[src/rtl/spi_arb_pkg.sv]
// Shared types and defaults for the SPI bus arbiter.
// SPI_ARB_BURST_EN selects multi-byte bursts under one chip select.
package spi_arb_pkg;

    localparam int DEF_NUM_REQ  = 4;
    localparam int DEF_CS_SETUP = 2;
    localparam int DEF_CS_HOLD  = 2;

`ifdef SPI_ARB_BURST_EN
    localparam bit BURST_EN = 1'b1;
`else
    localparam bit BURST_EN = 1'b0;
`endif

    typedef enum logic [2:0] {
        IDLE  = 3'd0,
        SETUP = 3'd1,
        START = 3'd2,
        WAIT  = 3'd3,
        NEXT  = 3'd4,
        HOLD  = 3'd5
    } arb_state_e;

endpackage

[src/rtl/spi_rr_arbiter.sv]
// Round-robin requester picker: priority starts one past the last served index.
module spi_rr_arbiter #(
    parameter int  NUM_REQ = 4,
    localparam int IDW     = (NUM_REQ > 1) ? $clog2(NUM_REQ) : 1
) (
    input  logic               clk,
    input  logic               rst,
    input  logic [NUM_REQ-1:0] req,
    input  logic               advance,
    input  logic [IDW-1:0]     last_id,
    output logic [NUM_REQ-1:0] grant,
    output logic [IDW-1:0]     grant_id
);

    logic [IDW-1:0] ptr;
    logic [IDW:0]   sum;
    logic [IDW-1:0] idx;
    logic           found;

    always_ff @(posedge clk) begin
        if (rst) begin
            ptr <= '0;
        end else if (advance) begin
            ptr <= (last_id == IDW'(NUM_REQ - 1)) ? '0 : last_id + 1'b1;
        end
    end

    // Scan from ptr upward with wrap; first set request wins.
    always_comb begin
        grant    = '0;
        grant_id = '0;
        found    = 1'b0;
        sum      = '0;
        idx      = '0;
        for (int i = 0; i < NUM_REQ; i++) begin
            sum = {1'b0, ptr} + (IDW + 1)'(i);
            if (sum >= (IDW + 1)'(NUM_REQ)) sum = sum - (IDW + 1)'(NUM_REQ);
            idx = sum[IDW-1:0];
            if (!found && req[idx]) begin
                found      = 1'b1;
                grant[idx] = 1'b1;
                grant_id   = idx;
            end
        end
    end

endmodule

[src/rtl/spi_bus_arbiter.sv]
// Shares one SPI byte engine among NUM_REQ requesters with cs_n setup/hold guards.
// Optional burst mode under SPI_ARB_BURST_EN; dbg = {last_q, state}.
module spi_bus_arbiter
    import spi_arb_pkg::*;
#(
    parameter int  NUM_REQ  = DEF_NUM_REQ,
    parameter int  CS_SETUP = DEF_CS_SETUP,
    parameter int  CS_HOLD  = DEF_CS_HOLD,
    localparam int IDW      = (NUM_REQ > 1) ? $clog2(NUM_REQ) : 1
) (
    input  logic                 clk,
    input  logic                 rst,
    input  logic [NUM_REQ-1:0]   req,
    input  logic [8*NUM_REQ-1:0] req_data,
    input  logic [NUM_REQ-1:0]   req_last,
    output logic [NUM_REQ-1:0]   ack,
    output logic [IDW-1:0]       grant_id,
    output logic                 busy,
    output logic [NUM_REQ-1:0]   cs_n,
    output logic                 eng_start,
    output logic [7:0]           eng_data,
    input  logic                 eng_done,
    output logic [3:0]           dbg
);

    localparam int GMAX = (CS_SETUP > CS_HOLD) ? CS_SETUP : CS_HOLD;
    localparam int CW   = (GMAX + 1 > 1) ? $clog2(GMAX + 1) : 1;

    arb_state_e         state;
    logic [CW-1:0]      cnt;
    logic               last_q;
    logic [NUM_REQ-1:0] arb_oh;
    logic [IDW-1:0]     arb_id;
    logic               advance;
    logic [7:0]         sel_data;
    logic               sel_last;

    assign advance = (state == HOLD) && (cnt == CW'(CS_HOLD - 1));
    assign dbg     = {last_q, state};

    spi_rr_arbiter #(.NUM_REQ(NUM_REQ)) u_rr (
        .clk      (clk),
        .rst      (rst),
        .req      (req),
        .advance  (advance),
        .last_id  (grant_id),
        .grant    (arb_oh),
        .grant_id (arb_id)
    );

    always_comb begin
        sel_data = '0;
        for (int i = 0; i < NUM_REQ; i++) begin
            if (grant_id == IDW'(i)) sel_data = req_data[8*i +: 8];
        end
        sel_last = req_last[grant_id];
    end

    always_ff @(posedge clk) begin
        if (rst) begin
            state     <= IDLE;
            cnt       <= '0;
            last_q    <= 1'b0;
            ack       <= '0;
            grant_id  <= '0;
            busy      <= 1'b0;
            cs_n      <= '1;
            eng_start <= 1'b0;
            eng_data  <= 8'h00;
        end else begin
            ack       <= '0;
            eng_start <= 1'b0;
            case (state)
                IDLE: begin
                    if (|req) begin
                        grant_id <= arb_id;
                        cs_n     <= ~arb_oh;
                        busy     <= 1'b1;
                        cnt      <= '0;
                        state    <= SETUP;
                    end
                end
                SETUP: begin
                    if (cnt == CW'(CS_SETUP - 1)) begin
                        eng_data  <= sel_data;
                        last_q    <= sel_last;
                        eng_start <= 1'b1;
                        cnt       <= '0;
                        state     <= START;
                    end else begin
                        cnt <= cnt + 1'b1;
                    end
                end
                START: begin
                    cnt   <= '0;
                    state <= WAIT;
                end
                WAIT: begin
                    if (eng_done) begin
                        ack[grant_id] <= 1'b1;
                        cnt           <= '0;
                        state         <= (BURST_EN && !last_q) ? NEXT : HOLD;
                    end
                end
`ifdef SPI_ARB_BURST_EN
                // First NEXT cycle carries the ack; req is sampled in the second,
                // after the requester has had a cycle to present the next byte.
                NEXT: begin
                    if (cnt == '0) begin
                        cnt <= cnt + 1'b1;
                    end else if (req[grant_id]) begin
                        eng_data  <= sel_data;
                        last_q    <= sel_last;
                        eng_start <= 1'b1;
                        cnt       <= '0;
                        state     <= START;
                    end else begin
                        cnt   <= '0;
                        state <= HOLD;
                    end
                end
`endif
                HOLD: begin
                    if (cnt == CW'(CS_HOLD - 1)) begin
                        cs_n  <= '1;
                        busy  <= 1'b0;
                        cnt   <= '0;
                        state <= IDLE;
                    end else begin
                        cnt <= cnt + 1'b1;
                    end
                end
                default: begin
                    cs_n  <= '1;
                    busy  <= 1'b0;
                    cnt   <= '0;
                    state <= IDLE;
                end
            endcase
        end
    end

endmodule

[config.mk]
export PLATFORM = asap7
export DESIGN_NAME = spi_bus_arbiter
export DESIGN_NICKNAME = d
export VERILOG_FILES = /design/src/rtl/spi_arb_pkg.sv /design/src/rtl/spi_rr_arbiter.sv /design/src/rtl/spi_bus_arbiter.sv
export SDC_FILE = /design/constraint.sdc
export NUM_CORES = 1
export LEC_CHECK = 0
export CAP_MARGIN = 10
export CORE_MARGIN = 1
export CORE_UTILIZATION = 25
export CORNER = TC
export DETAILED_ROUTE_END_ITERATION = 6
export DONT_BUFFER_PORTS = 1
export MAX_ROUTING_LAYER = M5
export SLEW_MARGIN = 10
export SYNTH_ARGS = -nofsm -noshare
export SYNTH_HDL_FRONTEND = slang
export SYNTH_SLANG_ARGS = --single-unit
[constraint.sdc]
# times in ps, capacitances in fF
create_clock -name clk -period 310 [get_ports clk]
set_input_delay 77.5 -clock clk [delete_from_list [all_inputs] [get_ports clk]]
set_output_delay 77.5 -clock clk [all_outputs]
set_load 5 [all_outputs]
==> impl_results.md, run 1 <==
* Net count, final at 268
* DR vias/cell at 6.45
* Int Pwr at 0.000156 W
* WL M4 at 60 um
* Sequential share of power at 0.510
* Min Tclk post-route at 278 ps
* Synth Flop Type: DFFHQNx1
* Routed via count at 1922
* # setup viols final at 0
* Starting density of the core at 0.258
* Post-CTS setup buffer count at 0
* Buffers on Ports at 0
* Fmax at 3600 MHz
* Synth Area per Inst at 0.115 um2
* Worst clock skew at 5.79 ps
* Max IR drop VDD at 1710 uV
* Commonest non-fill, non-tap cells in the layout: INVx1, NAND2x1, DFFHQNx1, OA211x2, AO21x1
* Mapped Area at 26.5 um2
* Tcrit/Tclk final at 0.896
* DRT Pass-1 Iters at 2
* # diodes at 0
* Switch Pwr at 0.0000705 W
* Least-Margin Pin Slew at 115 ps
* Clock power share at 0.211
* Crit-path slowest cell: DFFHQNx1
* RSZ-0062 raised after global routing: no
* Yosys warnings at 1
* Clock transition at path regs at 48 ps
* Layout area overhead at 5.78%
* Sink Count at 28
* Clock latency on the worst-skew pair at 52 ps
* Post-route cell area at 28.0 um2
* Min setup slack post-route at 32.4 ps
* I/O pin total at 67
* Max Slew Vio Count at 0
* Cells along the critical path: BUFx6f, INVx1
* Routed Antenna Nets at 0
* H-tree depth at 1
* Row Count at 37
* Post-CTS sizing at 0
* Combinational Power Share at 0.279
* WHS at 7.26 ps
* Longest Clk Path Bufs at 2
* Commonest non-fill, non-tap cell in the layout: INVx1
* Vias in the first global route at 1803
* CP max FO at 36
* WL M2 at 229 um
* CP Launch Type: register
* Final hold vios at 0
* Largest net degree at the start of global routing at 37
* Type of the worst setup path: register to output port
* Setup_tns at 0 ps
* Yosys reg bits at 28
* Slew HR at 0.640
* WL final at 554 um
* Max-Cap Viols at 0
* First-pass GRT wire length at 880 um
* CTS tree: done
* Placer Congestion at 0.536
* Pleak at 22.6 nW
* 1st-iter DRT viols at 36
* Synth async-reset ratio at 0
* Status: complete, no violations
* Die H at 12.3 um
* Drt wl/cell at 1.86 um
* Syn Inst Count at 231
* Die width at 12.3 um
* Fillers at 489
* CTS buffer count at 3
* Arrival @ worst endpoint at 200 ps
* M3 WL at 236 um
* Layout cell share with drive strength beyond 1 at 0.290
* Full die area at 151 um2
* Placed cells at 294
* Post-synthesis cell type count at 34
* CP top delay family: buffers and inverters
* Post-Syn Nets at 274
* Clock root buffer: BUFx2
* Pre-CTS WS at 46.0 ps
* Tot GR Track Use at 0.0577
* Dpl cell area at 27.7 um2
* Worst path bufs/invs at 2
* Pwr/cell area at 8100 nW/um2
* Sw Share at 0.311
* Final cell count without fillers at 298
* CTS hold repair buffers at 0
* Core area at 102 um2
* Crit path required time at 233 ps
* Seq/Total Area, Yosys at 0.308
* Grt total ovfl at 0
* Residual DRC at 0
* Dpl hpwl at 432 um
* Worst Hold Class: input port to register
* Setup crit end kind: output port
* Crit-path max cell delay at 61 ps
## synth_stat cells, types with 3 or more instances
cell / number / area (um2)
INVx1: 44 / 1.92
NAND2x1: 30 / 2.62
DFFHQNx1: 28 / 8.16
OA211x2: 27 / 3.15
AO21x1: 10 / 0.875
BUFx2: 10 / 0.729
AND2x2: 9 / 0.787
AOI21x1: 9 / 1.05
OR3x1: 9 / 0.787
AND3x1: 8 / 0.700
NOR2x1: 5 / 0.437
OA21x2: 5 / 0.510
BUFx3: 4 / 0.350
BUFx6f: 3 / 0.437
OAI21x1: 3 / 0.350
## metal layers
layer  vias to the layer above  share of wire  global-route usage
M5                           0          0.052              0.0146
M6                           0              0                   -
M1                         765              -                   -
M3                         108           0.43              0.0779
M2                        1014           0.41               0.105
M4                          35           0.11              0.0213
M7                           -              0                   -
## kinds of logic after synthesis
logic type,synth area share
compound gates,0.301
simple gates,0.246
buf+inv,0.139
xor+xnor,0.00606
flops,0.308
## registers in the layout, indices dropped and copies added (netlist names)
| register | flops |
|---|---|
| u_rr.ptr | 2 |
| ack | 4 |
| eng_start | 1 |
| state | 3 |
| cnt | 2 |
| busy | 1 |
| grant_id | 2 |
| last_q | 1 |
| eng_data | 8 |
| cs_n | 4 |
## through the flow
stage / util / power (W)
2_1_floorplan: - / 0.000184
3_3_place_gp: 0.270 / 0.000184
3_5_place_dp: 0.270 / 0.000184
4_1_cts: 0.273 / 0.000229
5_1_grt: 0.273 / 0.000235
6_report: 0.273 / 0.000227
## final cells by class
cell class / instances / area [um2] / area share
Timing Repair Buffer: 7 / 0.671 / 0.0239
Multi-Input combinational cell: 139 / 14.6 / 0.522
Tap cell: 74 / 2.16 / 0.0770
Inverter: 46 / 2.06 / 0.0734
Sequential cell: 28 / 8.16 / 0.292
Clock buffer: 4 / 0.335 / 0.0120
## power groups by stage
stage	Sequential, W	Clock [W]	Combinational (W)
floorplan	0.000120	0	0.0000637
global placement	0.000121	0	0.0000635
finish	0.000116	0.0000478	0.0000634
CTS	0.000116	0.0000498	0.0000639
detailed placement	0.000121	0	0.0000637
global route	0.000116	0.0000522	0.0000669
## path summary, 6_finish.rpt
kind | start | endpoint | slack, ps | cells past startpoint
min | rst | eng_data[6]$_SDFFE_PP0P_ | 7 | 1
max reg2reg | state[1]$_SDFFE_PP0P_ | eng_data[7]$_SDFFE_PP0P_ | 39 | 5
max | grant_id[1]$_SDFFE_PP0P_ | grant_id[1] | 32 | 2
min reg2reg | cs_n[3]$_SDFFE_PP1P_ | cs_n[3]$_SDFFE_PP1P_ | 72 | 2
Power figures use the tool's default switching activity.
==> run 2: changes to the inputs <==
Settings changed: CORE_ASPECT_RATIO from default to 1.2, PLACE_DENSITY from default to 0.4.
==> run 2 against run 1 <==
- non-clock buffer count grew 1
- sequential power is essentially flat
- largest cell class unchanged
- cell count grew 3.0%
- die area rose by 0.11%
- sequential share of layout area down 0.42 points
- cell area increased by 1.5%
==> impl_results.md, run 2 (synthesis results as in run 1) <==
* Status: complete, no violations
* First-pass GRT wire length at 909 um
* Largest net degree at the start of global routing at 29
* Residual DRC at 0
* FF-to-FF Start: state[1]$_SDFFE_PP0P_
* Max Slew Vio Count at 0
* 1st-iter DRT viols at 29
* Sink Count at 28
* CP max FO at 9
* Largest reg by FF count: eng_data
* Placer Congestion at 0.535
* Tot GR Track Use at 0.0608
* DRT Pass-1 Iters at 2
* Int Pwr at 0.000165 W
* Final hold vios at 0
* Largest regs: eng_data (8), ack (4), cs_n (4)
* # setup viols final at 0
* Die width at 11.4 um
* Drt wl/cell at 1.94 um
* Crit path required time at 233 ps
* Min Tclk post-route at 293 ps
* Hold Crit Depth at 1
* Row Count at 41
* Worst Hold End: eng_data[6]$_SDFFE_PP0P_
* R2R setup slack at 46 ps
* FF-to-FF path depth at 5
* RSZ-0062 raised after global routing: no
* Pleak at 22.9 nW
* Type of the worst setup path: register to output port
* Clock power share at 0.238
* Layout cell share with drive strength beyond 1 at 0.293
* Post-CTS setup buffer count at 0
* Sequential Area at 8.16 um2
* CP Launch Type: register
* # diodes at 0
* Switch Pwr at 0.0000712 W
* Layout area overhead at 7.32%
* Routed Antenna Nets at 0
* I/O pin total at 67
* Fillers at 504
* Min-delay src: rst
* Buffers on Ports at 0
* Vias in the first global route at 1846
* DR vias/cell at 6.20
* Dpl hpwl at 459 um
* Least-Margin Pin Slew at 118 ps
* Pwr/cell area at 8310 nW/um2
* CTS hold repair buffers at 0
* Full die area at 151 um2
* Core area at 103 um2
* Worst clock skew at 3.10 ps
* Slew HR at 0.630
* Sequential share of power at 0.496
* CTS buffer count at 3
* Max-Cap Viols at 0
* Net count, final at 269
* Multi-input logic area at 14.6 um2
* Commonest non-fill, non-tap cells in the layout: INVx1, NAND2x1, DFFHQNx1, OA211x2, AO21x1
* Fmax at 3420 MHz
* Setup crit end kind: output port
* Worst Hold Class: input port to register
* Worst R2R End: eng_data[7]$_SDFFE_PP0P_
* Post-CTS sizing at 0
* CTS tree: done
* Starting density of the core at 0.256
* Grt total ovfl at 0
* Arrival @ worst endpoint at 215 ps
* Clock latency on the worst-skew pair at 55 ps
* Max FFs per register at 8
* Tcrit/Tclk final at 0.944
* Routed via count at 1904
* Setup_tns at 0 ps
* Sw Share at 0.302
* Combinational Power Share at 0.266
* Max IR drop VDD at 1800 uV
* Clock transition at path regs at 30 ps
* Commonest non-fill, non-tap cell in the layout: INVx1
* Longest Clk Path Bufs at 2
* WL final at 596 um
* Die H at 13.3 um
* WHS at 10.8 ps
* Tot Pwr at 0.000236 W
* Clock root buffer: BUFx4
* H-tree depth at 1
## run 2: cell count changes in the layout (fill, tap and decap cells not counted), sizes merged
cell,before,now
BUF,11,12
## run 2: through the flow
step	worst slack (ps)	util	std cells	cell area [um2]
after floorplan	60.7	-	231	26.5
after global placement	50.8	0.271	303	28.0
after detailed placement	47.9	0.271	303	28.0
after CTS	12.1	0.275	307	28.4
after global routing	3.56	0.275	307	28.4
final	17.4	0.275	307	28.4
## run 2: power by group through the flow
stage	logic (W)	clock network, W	registers, W
2_1_floorplan	0.0000637	0	0.000120
3_3_place_gp	0.0000636	0	0.000122
3_5_place_dp	0.0000633	0	0.000122
4_1_cts	0.0000635	0.0000587	0.000117
5_1_grt	0.0000664	0.0000608	0.000118
6_report	0.0000628	0.0000563	0.000117
## run 2: per-layer routing
layer / global-route usage / wire (um) / share of wire / vias up
M1: - / - / - / 767
M2: 0.110 / 241 / 0.40 / 995
M3: 0.0836 / 260 / 0.44 / 112
M4: 0.0183 / 63 / 0.11 / 30
M5: 0.0187 / 30 / 0.050 / 0
M6: - / 0 / 0 / 0
M7: - / 0 / 0 / -
## run 2: final cells by class
| cell class | instances | share of cell area |
|---|---|---|
| multi-input combinational | 139 | 0.515 |
| sequential | 28 | 0.287 |
| tap | 82 | 0.0841 |
| inverter | 46 | 0.0723 |
| timing repair buffer | 8 | 0.0267 |
| clock buffer | 4 | 0.0149 |
## run 2: worst max-delay path by stage
stage	from	endpoint	slack (ps)
final	grant_id[1]$_SDFFE_PP0P_	grant_id[1]	17
after global placement	state[1]$_SDFFE_PP0P_	eng_data[1]$_SDFFE_PP0P_	51
after detailed placement	state[1]$_SDFFE_PP0P_	eng_data[1]$_SDFFE_PP0P_	48
after floorplan	req[1]	cnt[1]$_SDFFE_PP0P_	61
after CTS	grant_id[1]$_SDFFE_PP0P_	grant_id[1]	12
after global routing	grant_id[1]$_SDFFE_PP0P_	grant_id[1]	4
## run 2: worst max-delay path, cell delays in order, from the launching register on
cell	delay, ps
DFFHQNx1	87
INVx1	38
BUFx3	35
==> run 3: changes to the inputs <==
==> constraint.sdc (replaced) <==
# times in ps, capacitances in fF
create_clock -name clk -period 310 [get_ports clk]
set_input_delay 62 -clock clk [delete_from_list [all_inputs] [get_ports clk]]
set_output_delay 62 -clock clk [all_outputs]
set_load 5 [all_outputs]
==> run 3 against run 2 <==
- clock skew shrank 0.079 ps
- sequential power is essentially flat
- cell area grew 0.15%
- fmax grew 5.0%
- register-to-register slack lost 2 ps
==> impl_results.md, run 3 (synthesis results as in run 1) <==
* # setup viols final at 0
* Largest regs: eng_data (8), ack (4), cs_n (4)
* Max-Cap Viols at 0
* Commonest non-fill, non-tap cell in the layout: INVx1
* Post-CTS setup buffer count at 0
* Commonest non-fill, non-tap cells in the layout: INVx1, NAND2x1, DFFHQNx1, OA211x2, AO21x1
* 1st-iter DRT viols at 56
* Worst Hold End: cnt[0]$_SDFFE_PP0P_
* Fillers at 501
* Type of the worst setup path: register to output port
* Starting density of the core at 0.256
* Routed Antenna Nets at 0
* Placer Congestion at 0.531
* Final cell count without fillers at 308
* Final core occ at 0.275
* Buffers on Ports at 0
* Int Pwr at 0.000160 W
* Largest net degree at the start of global routing at 29
* FF-to-FF Start: state[1]$_SDFFE_PP0P_
* Layout cell share with drive strength beyond 1 at 0.296
* CP Launch Type: register
* Net count, final at 271
* H-tree depth at 1
* Worst R2R End: eng_data[6]$_SDFFE_PP0P_
* Placed cells at 304
* Worst Hold Class: input port to register
* Crit path required time at 248 ps
* Post-CTS sizing at 0
* CTS buffer count at 3
* Drt wl/cell at 1.97 um
* Sink Count at 28
* Clock transition at path regs at 29 ps
* Longest Clk Path Bufs at 2
* Clock power share at 0.215
* Row Count at 41
* # diodes at 0
* Worst clock skew at 3.03 ps
* Core area at 103 um2
* RSZ-0062 raised after global routing: no
* Die H at 13.3 um
* Max Slew Vio Count at 0
* Crit-path slowest cell: DFFHQNx1
* CTS hold repair buffers at 1
* Tot GR Track Use at 0.0631
* Fmax at 3590 MHz
* Min Tclk post-route at 279 ps
* Slew HR at 0.620
* Pleak at 23.0 nW
* Vias in the first global route at 1910
* R2R setup slack at 44 ps
* Crit-path max cell delay at 89 ps
* Residual DRC at 0
* DRT Pass-1 Iters at 4
* Pwr/cell area at 8130 nW/um2
* Hold Crit Depth at 2
* Grt total ovfl at 0
* Arrival @ worst endpoint at 217 ps
* CTS tree: done
* Sequential share of power at 0.504
* I/O pin total at 67
* Dpl hpwl at 459 um
* Setup_tns at 0 ps
* Tot Pwr at 0.000231 W
* Max IR drop VDD at 1720 uV
* Max FFs per register at 8
* Final hold vios at 0
* Least-Margin Pin Slew at 122 ps
* Largest reg by FF count: eng_data
* First-pass GRT wire length at 947 um
* Cells along the critical path: INVx1, BUFx3
* Clock root buffer: BUFx4
* FF-to-FF path depth at 5
* Clock latency on the worst-skew pair at 55 ps
* Switch Pwr at 0.0000715 W
* Sw Share at 0.309
* Combinational Power Share at 0.281
* Min-delay src: rst
* Routed via count at 1973
* Setup crit end kind: output port
* Tcrit/Tclk final at 0.899
* Status: complete, no violations
* WL final at 606 um
* CP max FO at 9
* DR vias/cell at 6.41
* Layout area overhead at 7.49%
* Full die area at 151 um2
* Die width at 11.4 um
## run 3: changes by cell type in the layout (fill, tap and decap cells not counted), sizes merged
| cell | before | now |
|---|---|---|
| BUF | 12 | 13 |
## run 3: layout make-up
class / instances / area, um2 / area share
Clock buffer: 3 / 0.306 / 0.0108
Sequential cell: 28 / 8.16 / 0.287
Inverter: 46 / 2.06 / 0.0722
Tap cell: 82 / 2.39 / 0.0840
Timing Repair Buffer: 10 / 0.919 / 0.0323
Multi-Input combinational cell: 139 / 14.6 / 0.514
## run 3: routing by layer
layer  vias up  wire length, um  global-route usage
M7           -                0                   -
M6           0                0                   -
M5           0               25              0.0168
M4          32               65              0.0210
M3         110              271              0.0888
M2        1061              243               0.112
M1         770                -                   -
## run 3: power by group through the flow
stage / Clock [W] / Sequential (W) / Combinational, W
after floorplan: 0 / 0.000120 / 0.0000637
after global placement: 0 / 0.000121 / 0.0000647
after detailed placement: 0 / 0.000121 / 0.0000646
after CTS: 0.0000515 / 0.000117 / 0.0000658
after global routing: 0.0000538 / 0.000117 / 0.0000688
final: 0.0000497 / 0.000117 / 0.0000650
## run 3: worst max-delay path: cells and delay by family, from the launching register on
| kind | cells | cell delay, ps |
|---|---|---|
| buf+inv | 2 | 73 |
| flops | 1 | 89 |
## run 3: stage by stage
| stage | hold slack (ps) | setup slack [ps] | instance area [um2] |
|---|---|---|---|
| 6_report | 13.5 | 31.2 | 28.5 |
| 5_1_grt | 11.6 | 18.4 | 28.5 |
| 4_1_cts | 12.4 | 25.9 | 28.5 |
| 3_5_place_dp | 59.2 | 46.6 | 28.1 |
| 3_3_place_gp | 60.2 | 50.4 | 28.1 |
| 2_1_floorplan | 67.0 | 76.2 | 26.5 |
## run 3: how the worst max path moves through the flow
stage	endpoint	cells after the start	start	slack (ps)
3_5_place_dp	eng_data[0]$_SDFFE_PP0P_	5	state[1]$_SDFFE_PP0P_	47
3_3_place_gp	eng_data[3]$_SDFFE_PP0P_	5	state[1]$_SDFFE_PP0P_	50
4_1_cts	grant_id[1]	2	grant_id[1]$_SDFFE_PP0P_	26
5_1_grt	grant_id[1]	2	grant_id[1]$_SDFFE_PP0P_	18
6_report	grant_id[1]	2	grant_id[1]$_SDFFE_PP0P_	31
2_1_floorplan	cnt[1]$_SDFFE_PP0P_	5	req[1]	76
